`src/rtl/alu.sv`:
```
// Registered 4-function-class ALU with one-cycle latency and a single-cycle out_valid strobe.
// Define ALU_FLAGS_EN to add the carry/zero/negative/overflow status flag ports and registers.
module alu #(
  parameter int WIDTH = 4
) (
  input  logic             clk,
  input  logic             rst_n,
  input  logic [WIDTH-1:0] A,
  input  logic [WIDTH-1:0] B,
  input  logic [2:0]       op,
  input  logic             in_valid,
  output logic [WIDTH-1:0] result,
`ifdef ALU_FLAGS_EN
  output logic             carry,
  output logic             zero,
  output logic             negative,
  output logic             overflow,
`endif
  output logic             out_valid
);

  localparam logic [2:0] OP_ADD = 3'b000;
  localparam logic [2:0] OP_SUB = 3'b001;
  localparam logic [2:0] OP_AND = 3'b010;
  localparam logic [2:0] OP_OR  = 3'b011;
  localparam logic [2:0] OP_XOR = 3'b100;
  localparam logic [2:0] OP_NOT = 3'b101;
  localparam logic [2:0] OP_SHL = 3'b110;
  localparam logic [2:0] OP_SHR = 3'b111;

  logic [WIDTH:0]   sum_s;
  logic [WIDTH:0]   diff_s;
  logic [WIDTH-1:0] res_s;

  // Extra MSB of sum/diff carries the carry-out / borrow.
  assign sum_s  = {1'b0, A} + {1'b0, B};
  assign diff_s = {1'b0, A} - {1'b0, B};

  // Operation result selection.
  always_comb begin
    res_s = {WIDTH{1'b0}};
    case (op)
      OP_ADD:  res_s = sum_s[WIDTH-1:0];
      OP_SUB:  res_s = diff_s[WIDTH-1:0];
      OP_AND:  res_s = A & B;
      OP_OR:   res_s = A | B;
      OP_XOR:  res_s = A ^ B;
      OP_NOT:  res_s = ~A;
      OP_SHL:  res_s = {A[WIDTH-2:0], 1'b0};
      OP_SHR:  res_s = {1'b0, A[WIDTH-1:1]};
      default: res_s = {WIDTH{1'b0}};
    endcase
  end

  // Result and valid strobe; result holds whenever in_valid is low.
  always_ff @(posedge clk or negedge rst_n) begin
    if (!rst_n) begin
      result    <= {WIDTH{1'b0}};
      out_valid <= 1'b0;
    end else begin
      out_valid <= in_valid;
      if (in_valid) begin
        result <= res_s;
      end else begin
        result <= result;
      end
    end
  end

`ifdef ALU_FLAGS_EN
  logic carry_s;
  logic overflow_s;

  // Carry/borrow and signed-overflow per operation; logic ops clear both.
  always_comb begin
    carry_s    = 1'b0;
    overflow_s = 1'b0;
    case (op)
      OP_ADD: begin
        carry_s    = sum_s[WIDTH];
        overflow_s = (A[WIDTH-1] == B[WIDTH-1]) && (sum_s[WIDTH-1] != A[WIDTH-1]);
      end
      OP_SUB: begin
        carry_s    = diff_s[WIDTH];
        overflow_s = (A[WIDTH-1] != B[WIDTH-1]) && (diff_s[WIDTH-1] != A[WIDTH-1]);
      end
      OP_SHL:  carry_s = A[WIDTH-1];
      OP_SHR:  carry_s = A[0];
      default: begin
        carry_s    = 1'b0;
        overflow_s = 1'b0;
      end
    endcase
  end

  // Status flag registers, updated together with result.
  always_ff @(posedge clk or negedge rst_n) begin
    if (!rst_n) begin
      carry    <= 1'b0;
      zero     <= 1'b0;
      negative <= 1'b0;
      overflow <= 1'b0;
    end else if (in_valid) begin
      carry    <= carry_s;
      zero     <= (res_s == {WIDTH{1'b0}});
      negative <= res_s[WIDTH-1];
      overflow <= overflow_s;
    end else begin
      carry    <= carry;
      zero     <= zero;
      negative <= negative;
      overflow <= overflow;
    end
  end
`endif

endmodule

```
`config.mk`:
```
export PLATFORM = ihp-sg13g2
export DESIGN_NAME = alu
export DESIGN_NICKNAME = d
export VERILOG_FILES = /design/src/rtl/alu.sv
export SDC_FILE = /design/constraint.sdc
export NUM_CORES = 1
export LEC_CHECK = 0
export BUFFER_PORTS_ARGS = -buffer_cell sg13g2_buf_2
export CAP_MARGIN = 20
export CORE_AREA = 25 25 88 91
export CTS_BUF_LIST = sg13g2_buf_4 sg13g2_buf_8
export CTS_CLUSTER_DIAMETER = 50
export DETAILED_ROUTE_END_ITERATION = 7
export DIE_AREA = 0 0 113 116
export SKIP_LAST_GASP = 1
export SYNTH_ARGS = -nofsm -noshare
export SYNTH_HDL_FRONTEND = slang
export SYNTH_SLANG_ARGS = --single-unit
export TNS_END_PERCENT = 100
```
`constraint.sdc`:
```
create_clock -name clk -period 1.4 [get_ports clk]
set_clock_uncertainty 0.1 [all_clocks]
set_input_delay 0.28 -clock clk [delete_from_list [all_inputs] [get_ports clk]]
set_output_delay 0.28 -clock clk [all_outputs]
set_load 0.1 [all_outputs]
```
==> results of run 1 <==
==> logic make-up after synthesis <==
logic type      Yosys count
simple gates             53
compound gates           37
buf+inv                  16
xor+xnor                  9
flops                     5
mux                       1
==> power by group through the flow <==
stage / Sequential [mW] / Combinational (mW) / Clock, mW
floorplan: 0.274 / 0.105 / 0
global placement: 0.215 / 0.211 / 0
CTS: 0.214 / 0.215 / 0.119
finish: 0.214 / 0.215 / 0.117
detailed placement: 0.216 / 0.214 / 0
global route: 0.215 / 0.234 / 0.129
==> cells in the mapped netlist <==
| library cell | number | area [um^2] |
|---|---|---|
| nor3_1 | 2 | 18.1 |
| nand2_1 | 11 | 79.8 |
| and2_1 | 4 | 36.3 |
| nor2b_1 | 5 | 45.4 |
| nor4_1 | 1 | 10.9 |
| and3_1 | 1 | 12.7 |
| nand4_1 | 3 | 32.7 |
| a21oi_1 | 9 | 81.6 |
| or2_1 | 1 | 9.07 |
| o21ai_1 | 13 | 118 |
| buf_1 | 3 | 21.8 |
| and4_1 | 1 | 14.5 |
| nand2b_1 | 2 | 18.1 |
| xor2_1 | 4 | 58.1 |
| nand3b_1 | 1 | 12.7 |
| inv_1 | 5 | 27.2 |
| a221oi_1 | 5 | 72.6 |
| nor2_2 | 1 | 10.9 |
| nor2_1 | 14 | 102 |
| buf_2 | 4 | 36.3 |
| buf_8 | 3 | 70.8 |
| xnor2_1 | 5 | 72.6 |
| mux2_1 | 1 | 18.1 |
| a22oi_1 | 5 | 54.2 |
| dfrbpq_1 | 5 | 245 |
| buf_4 | 1 | 14.5 |
| a21o_1 | 5 | 63.5 |
| nand3_1 | 6 | 54.4 |
==> flip-flops by register name, summed over array words and instances, names as in the netlist <==
register / flops
out_valid: 1
result: 4
==> metal layers <==
| layer | share of wire | wire, um |
|---|---|---|
| Metal5 | 0 | 0 |
| Metal3 | 0.45 | 1400 |
| Metal2 | 0.54 | 1680 |
| Metal4 | 0.012 | 37 |
==> cell type report <==
type | instances | area share
clock buffers | 3 | 0.0270
clock inverters | 1 | 0.00337
inverters | 5 | 0.0169
multi-input cells | 100 | 0.617
flip-flops and latches | 5 | 0.152
repair buffers | 36 | 0.184
==> path summary, 6_finish.rpt <==
| check | from | endpoint | slack, ns |
|---|---|---|---|
| setup / recovery | op[2] | result[1] | 0.23 |
| min in group asynchronous | rst_n | result[0] | 0.23 |
| max in group asynchronous | rst_n | result[2] | 0.94 |
| hold / removal | in_valid | out_valid | 0.15 |
| setup reg to reg | result[2] | result[2] | 0.81 |
| hold reg to reg | result[1] | result[1] | 0.21 |
==> metrics.md, run 1 <==
| Metric | Value |
|---|---|
| Max Cap Violations | `0` |
| Yosys reg bits | `5` |
| Clk pwr share | `0.214` |
| Share of cells above drive strength 1 | `0.160` |
| Switching share of power | `0.340` |
| Finish-stage setup viols | `0` |
| Clock Pin Slew Worst Setup and Hold Paths | `0.03 ns` |
| Post-CTS sizing | `0` |
| Grt ovf | `0` |
| Power per cell area | `338 mW/mm^2` |
| Largest net degree at the start of global routing | `9` |
| Via count | `892` |
| Placed cells | `146` |
| I/O Buffers | `18` |
| WL/cell | `20.7 um` |
| Layout Utilization | `0.403` |
| Simple-gate share of the synthesized area | `0.324` |
| R2r worst-path depth | `3` |
| Worst path depth | `8` |
| Hold path cells | `1` |
| Final Cell Area | `0.00161 mm^2` |
| CTS sink count | `5` |
| Layout area overhead | `14.4%` |
| Netlist cell types | `28` |
| Leak pwr | `151 nW` |
| Worst Tran Pin Value | `0.217 ns` |
| Internal power | `0.360 mW` |
| Max stage delay cell, worst path | `nor2_2` |
| Post-DP Area | `0.00157 mm^2` |
| Buf/Inv on CP | `2` |
| Hold slack final | `0.147 ns` |
| Warnings, synthesis | `1` |
| Crit Path Max Fanout | `8` |
| Crit-path max cell delay | `0.14 ns` |
| Commonest cells after routing, fill and taps aside | `buf_2, buf_1, nor2_1` |
| Unrepaired setup endpoints after global routing | `no` |
| Crit path arrival time | `1.12 ns` |
| Io pins | `19` |
| Critical path class | `input port to flop` |
| # Taps | `0` |
| DRT Pass-1 Iters | `4` |
| Metal4 GRT Util | `0` |
| # rows | `17` |
| WL final | `3.11 mm` |
| Remaining antenna violation count | `0` |
| Crit-path leading delay family | `simple AND/OR/NAND/NOR gates` |
| Main combinational cell family by area after synthesis | `simple AND/OR/NAND/NOR gates` |
| GPL Wtd Cong | `0.505` |
| GR Util Metal3 | `0.0543` |
| Root buffer cell | `buf_4` |
| Core ar. | `0.00401 mm^2` |
| Initial DRC count | `59` |
| Initial Util | `0.352` |
| Metal2 Use GR | `0.0893` |
| Chip width | `113 um` |
| Reg area | `245 um^2` |
| Number of global-route vias before repair | `919` |
| Syn Nets | `135` |
| Post CTS Setup Buffer Count | `0` |
| Vias/cell | `5.95` |
| CTS Buffer Depth | `2` |
| Insertion delay to the later sink of the worst-skew pair | `0.16 ns` |
| Compound-Gate Fraction of Synth Area | `0.276` |
| FILL cells | `286` |
| Tot Pwr | `0.546 mW` |
| Status | `finished, final reports clean` |
| Setup TNS | `0 ns` |
| # DRC | `0` |
| Worst Path Required | `1.34 ns` |
| P_sw | `0.186 mW` |
| Max-slew violations | `0` |
| HP Class | `input port to flop` |
| # diodes | `0` |
| Power share of the sequential group | `0.392` |
| Logic gate share of total power | `0.394` |
| Max IR drop VDD | `0.681 mV` |
| CTS tree | `done` |
| Highest clock rate | `851 MHz` |
| Final count of hold timing violations | `0` |
| Non-filler cells, final | `150` |
| First-pass GRT wire length | `5.30 mm` |
| Post-synthesis cell area | `0.00141 mm^2` |
| Pre-CTS setup slack | `0.0625 ns` |
| Final setup margin | `0.225 ns` |
| DP Wirelength | `2.67 mm` |
| XOR/XNOR Fraction of Synth Area | `0.0926` |
| Seq/Total Area, Yosys | `0.174` |
| Final Net Count | `165` |
| Hold_buf cts | `0` |
| Cts bufs inserted | `3` |
| Post-Syn Area per Cell | `11.7 um^2` |
| Mux cell area share after synthesis | `0.0129` |
| Gr busiest metal | `Metal2` |
| Total die area | `0.0131 mm^2` |
| Cells after Synth | `121` |
| Fin crit period | `1.17 ns` |
| Tcrit/Tclk final | `0.839` |
| Commonest non-fill, non-tap cell in the layout | `buf_2` |
| Max-fanout violation count | `0` |
| Total global-route track usage | `0.0351` |
| Crit path capture type | `flop` |
| Cells along the critical path | `buf_2 -> nor2_2 -> buf_1 -> and3_1 -> o21ai_1 -> xnor2_1 -> a221oi_1 -> nor2_1` |
| H-tree levels | `1` |
| Initial antenna violation count | `0` |
| Slew HR | `0.913` |
| Multi-input logic area | `996 um^2` |
| Chip height | `116 um` |
| Worst Setup Start Kind | `input port` |
No activity file was read; power rests on OpenSTA's default activity.
==> run 2, diff against run 1 <==
ABC_AREA = 1   (was unset)
clock period = 1.15 ns   (was 1.4 ns; I/O delays follow)
==> run 2 against run 1 <==
  * Register-to-register slack got worse by 0.19 ns
  * Sequential share of layout area increased by 2.6 points
  * Via count decreased by 21%
  * Setup slack got worse by 0.19 ns
  * Critical path depth increased by 2
  * Combinational power increased by 12%
==> metrics.md, run 2 <==
| Metric | Value |
|---|---|
| Clock Pin Slew Worst Setup and Hold Paths | `0.03 ns (about the same)` |
| Logic gate share of total power | `0.372 (was 0.394)` |
| CTS tree | `done (unchanged)` |
| Max Cap Violations | `0 (unchanged)` |
| Worst r2r dst | `result[1] (was result[2])` |
| Tcrit/Tclk final | `0.965` |
| Layout Utilization | `0.344 (was 0.403)` |
| Commonest cells after routing, fill and taps aside | `buf_2, nand2_1, buf_1 (was buf_2, buf_1, nor2_1)` |
| Warnings, synthesis | `1 (unchanged)` |
| Seq/Total Area, Yosys | `0.245 (was 0.174)` |
| Top reg by flops | `result (unchanged)` |
| Leak pwr | `165 nW (was 151 nW)` |
| Yosys reg bits | `5 (unchanged)` |
| Post-synthesis cell area | `998 um^2 (was 0.00141 mm^2)` |
| Total die area | `0.0131 mm^2 (unchanged)` |
| CTS sink count | `5 (unchanged)` |
| Initial antenna violation count | `0 (unchanged)` |
| Via count | `707 (was 892)` |
| Post-DP Area | `0.00132 mm^2 (was 0.00157 mm^2)` |
| P_sw | `0.213 mW (was 0.186 mW)` |
| Commonest non-fill, non-tap cell in the layout | `buf_2 (unchanged)` |
| H-tree levels | `1 (unchanged)` |
| Final Cell Area | `0.00138 mm^2 (was 0.00161 mm^2)` |
| Root buffer cell | `buf_4 (unchanged)` |
| Power per cell area | `467 mW/mm^2 (was 338 mW/mm^2)` |
| Top-count cell post-synth | `nand2_1 (was nor2_1)` |
| Max IR drop VDD | `0.884 mV (was 0.681 mV)` |
| HP Class | `input port to flop (unchanged)` |
| Initial Util | `0.249 (was 0.352)` |
| # diodes | `0 (unchanged)` |
| Layout area overhead | `38.4% (was 14.4%)` |
| WL/cell | `18.7 um (was 20.7 um)` |
| Tot Pwr | `0.644 mW (was 0.546 mW)` |
| Number of global-route vias before repair | `716 (was 919)` |
| Placed cells | `129 (was 146)` |
| Main flop type after synthesis | `dfrbpq_1 (unchanged)` |
| Unrepaired setup endpoints after global routing | `yes (was no)` |
| Core ar. | `0.00401 mm^2 (unchanged)` |
| Chip width | `113 um (unchanged)` |
| # rows | `17 (unchanged)` |
| Post CTS Setup Buffer Count | `0 (unchanged)` |
| Critical path class | `input port to flop (unchanged)` |
| Status | `finished, final reports clean (unchanged)` |
| DP Wirelength | `2.18 mm (was 2.67 mm)` |
| Hold_buf cts | `0 (unchanged)` |
| First-pass GRT wire length | `3.90 mm (was 5.30 mm)` |
| I/O Buffers | `18 (unchanged)` |
| Grt ovf | `0 (unchanged)` |
| Worst r2r src | `result[1] (was result[2])` |
| Internal power | `0.431 mW (was 0.360 mW)` |
| WL final | `2.49 mm (was 3.11 mm)` |
| DRT Pass-1 Iters | `4 (unchanged)` |
| Commonest cells post-synth | `nand2_1, inv_1, nand3_1 (was nor2_1, o21ai_1, nand2_1)` |
| CTS Buffer Depth | `2 (unchanged)` |
| Io pins | `19 (unchanged)` |
| Cts bufs inserted | `3 (unchanged)` |
| Worst Path Required | `1.08 ns (was 1.34 ns)` |
| Crit Path Max Fanout | `3 (was 8)` |
| Syn Nets | `104 (was 135)` |
| GPL Wtd Cong | `0.497 (was 0.505)` |
| R2r worst-path depth | `2 (was 3)` |
| Crit-path max cell delay | `0.13 ns (was 0.14 ns)` |
| Main area contributors after synthesis | `dfrbpq_1, nand2_1, inv_1 (was dfrbpq_1, o21ai_1, nor2_1)` |
| Chip height | `116 um (unchanged)` |
| Initial DRC count | `84 (was 59)` |
| Max-fanout violation count | `0 (unchanged)` |
| Netlist cell types | `20 (was 28)` |
| Largest net degree at the start of global routing | `6 (was 9)` |
| Share of cells above drive strength 1 | `0.241 (was 0.160)` |
| Insertion delay to the later sink of the worst-skew pair | `0.16 ns (about the same)` |
| FILL cells | `299 (was 286)` |
| Finish-stage setup viols | `0 (unchanged)` |
| Max stage delay cell, worst path | `xnor2_1 (was nor2_2)` |
| Crit path capture type | `flop (unchanged)` |
| Setup TNS | `0 ns (unchanged)` |
| Post-CTS sizing | `0 (unchanged)` |
| Worst Tran Pin Value | `0.224 ns (was 0.217 ns)` |
| Cells after Synth | `90 (was 121)` |
| Vias/cell | `5.32 (was 5.95)` |
| Highest clock rate | `901 MHz` |
| Fin crit period | `1.11 ns` |
| Final Net Count | `148 (was 165)` |
| Total global-route track usage | `0.0265 (was 0.0351)` |
| Cells along the critical path | `buf_2 -> nor2_2 -> nand2_2 -> o21ai_1 -> xnor2_1 -> nand2_1 -> nand2_1 -> xor2_1 -> nand2_1 -> a22oi_1 (was buf_2 -> nor2_2 -> buf_1 -> and3_1 -> o21ai_1 -> xnor2_1 -> a221oi_1 -> nor2_1)` |
| Power share of the sequential group | `0.407 (was 0.392)` |
| # Taps | `0 (unchanged)` |
| CP dominant cell by count | `nand2_1` |
| # DRC | `0 (unchanged)` |
| Hold path cells | `1 (unchanged)` |
| Remaining antenna violation count | `0 (unchanged)` |
| Slew HR | `0.911 (was 0.913)` |
| Max-slew violations | `0 (unchanged)` |
| Crit path arrival time | `1.04 ns (was 1.12 ns)` |
| Synth top area share | `0.245 (was 0.174)` |
| Regs by FF count | `result x4, out_valid x1 (unchanged)` |
| Non-filler cells, final | `133 (was 150)` |
| Hold path startpoint | `in_valid (unchanged)` |
| Largest register FFs | `4 (unchanged)` |
| Post-Syn Area per Cell | `11.1 um^2 (was 11.7 um^2)` |
| Clk pwr share | `0.221 (was 0.214)` |
| Worst Setup Start Kind | `input port (unchanged)` |
| Final count of hold timing violations | `0 (unchanged)` |
| Worst hold endpoint | `out_valid (unchanged)` |
| R2R Setup Slk | `0.62 ns (was 0.81 ns)` |
| Leading area contributor after synthesis | `dfrbpq_1 (unchanged)` |
| Switching share of power | `0.331 (was 0.340)` |
run 2: changes by cell type after synthesis, moves of 4 or more:
cell and delta:
o21ai_1 -9, a221oi_1 -5, nand2_1 +7, a21o_1 -4, buf_2 -4, inv_1 +10
nor2_1 -13, nor3_1 +4
run 2: power groups by stage:
stage / Clock (mW) / Sequential (mW) / Combinational, mW
after detailed placement: 0 / 0.264 / 0.237
after floorplan: 0 / 0.338 / 0.0839
after CTS: 0.145 / 0.263 / 0.237
final: 0.142 / 0.262 / 0.240
after global placement: 0 / 0.263 / 0.232
after global routing: 0.158 / 0.263 / 0.262
run 2: routing by layer:
metal | up-vias | routed length [um] | GRT usage
Metal5 | - | 0 | 0
Metal4 | 0 | 83 | 0
Metal3 | 16 | 1070 | 0.0389
Metal2 | 295 | 1330 | 0.0703
Metal1 | 396 | - | -
run 2: critical path: cells and delay by family:
family                    cells  cell delay [ns]
and+or+nand+nor               5             0.36
xor gates and xnor gates      2             0.24
AOI/OAI and AO/OA             2             0.14
buffers and inverters         1             0.06
run 2: final cells by class:
cell class	instances	area, um^2	area share
Multi-Input combinational cell	70	682	0.494
Sequential cell	5	245	0.177
Clock buffer	3	43.5	0.0315
Inverter	15	81.6	0.0591
Timing Repair Buffer	39	323	0.234
Clock inverter	1	5.44	0.00394
run 2: worst max-delay path by stage:
stage | from | to | slack, ns | cells after the start
floorplan | op[2] | result[3] | -0.03 | 11
global placement | op[2] | result[3] | -0.08 | 12
detailed placement | op[2] | result[3] | -0.13 | 12
CTS | op[2] | result[3] | 0.03 | 12
global route | op[2] | result[3] | -0.04 | 12
finish | op[2] | result[2] | 0.04 | 10
run 2: cell families after synthesis:
logic type / Yosys count / share of synthesized area
DFF: 5 / 0.245
AOI/OAI and AO/OA: 17 / 0.176
xor gates and xnor gates: 6 / 0.0873
and+or+nand+nor: 47 / 0.409
buffers and inverters: 15 / 0.0818
run 2: through the flow:
step	hold slack, ns	worst slack [ns]
2_1_floorplan	0.162	-0.0301
3_3_place_gp	0.187	-0.0792
3_5_place_dp	0.187	-0.133
4_1_cts	0.0690	0.0304
5_1_grt	0.0636	-0.0447
6_report	0.0712	0.0398
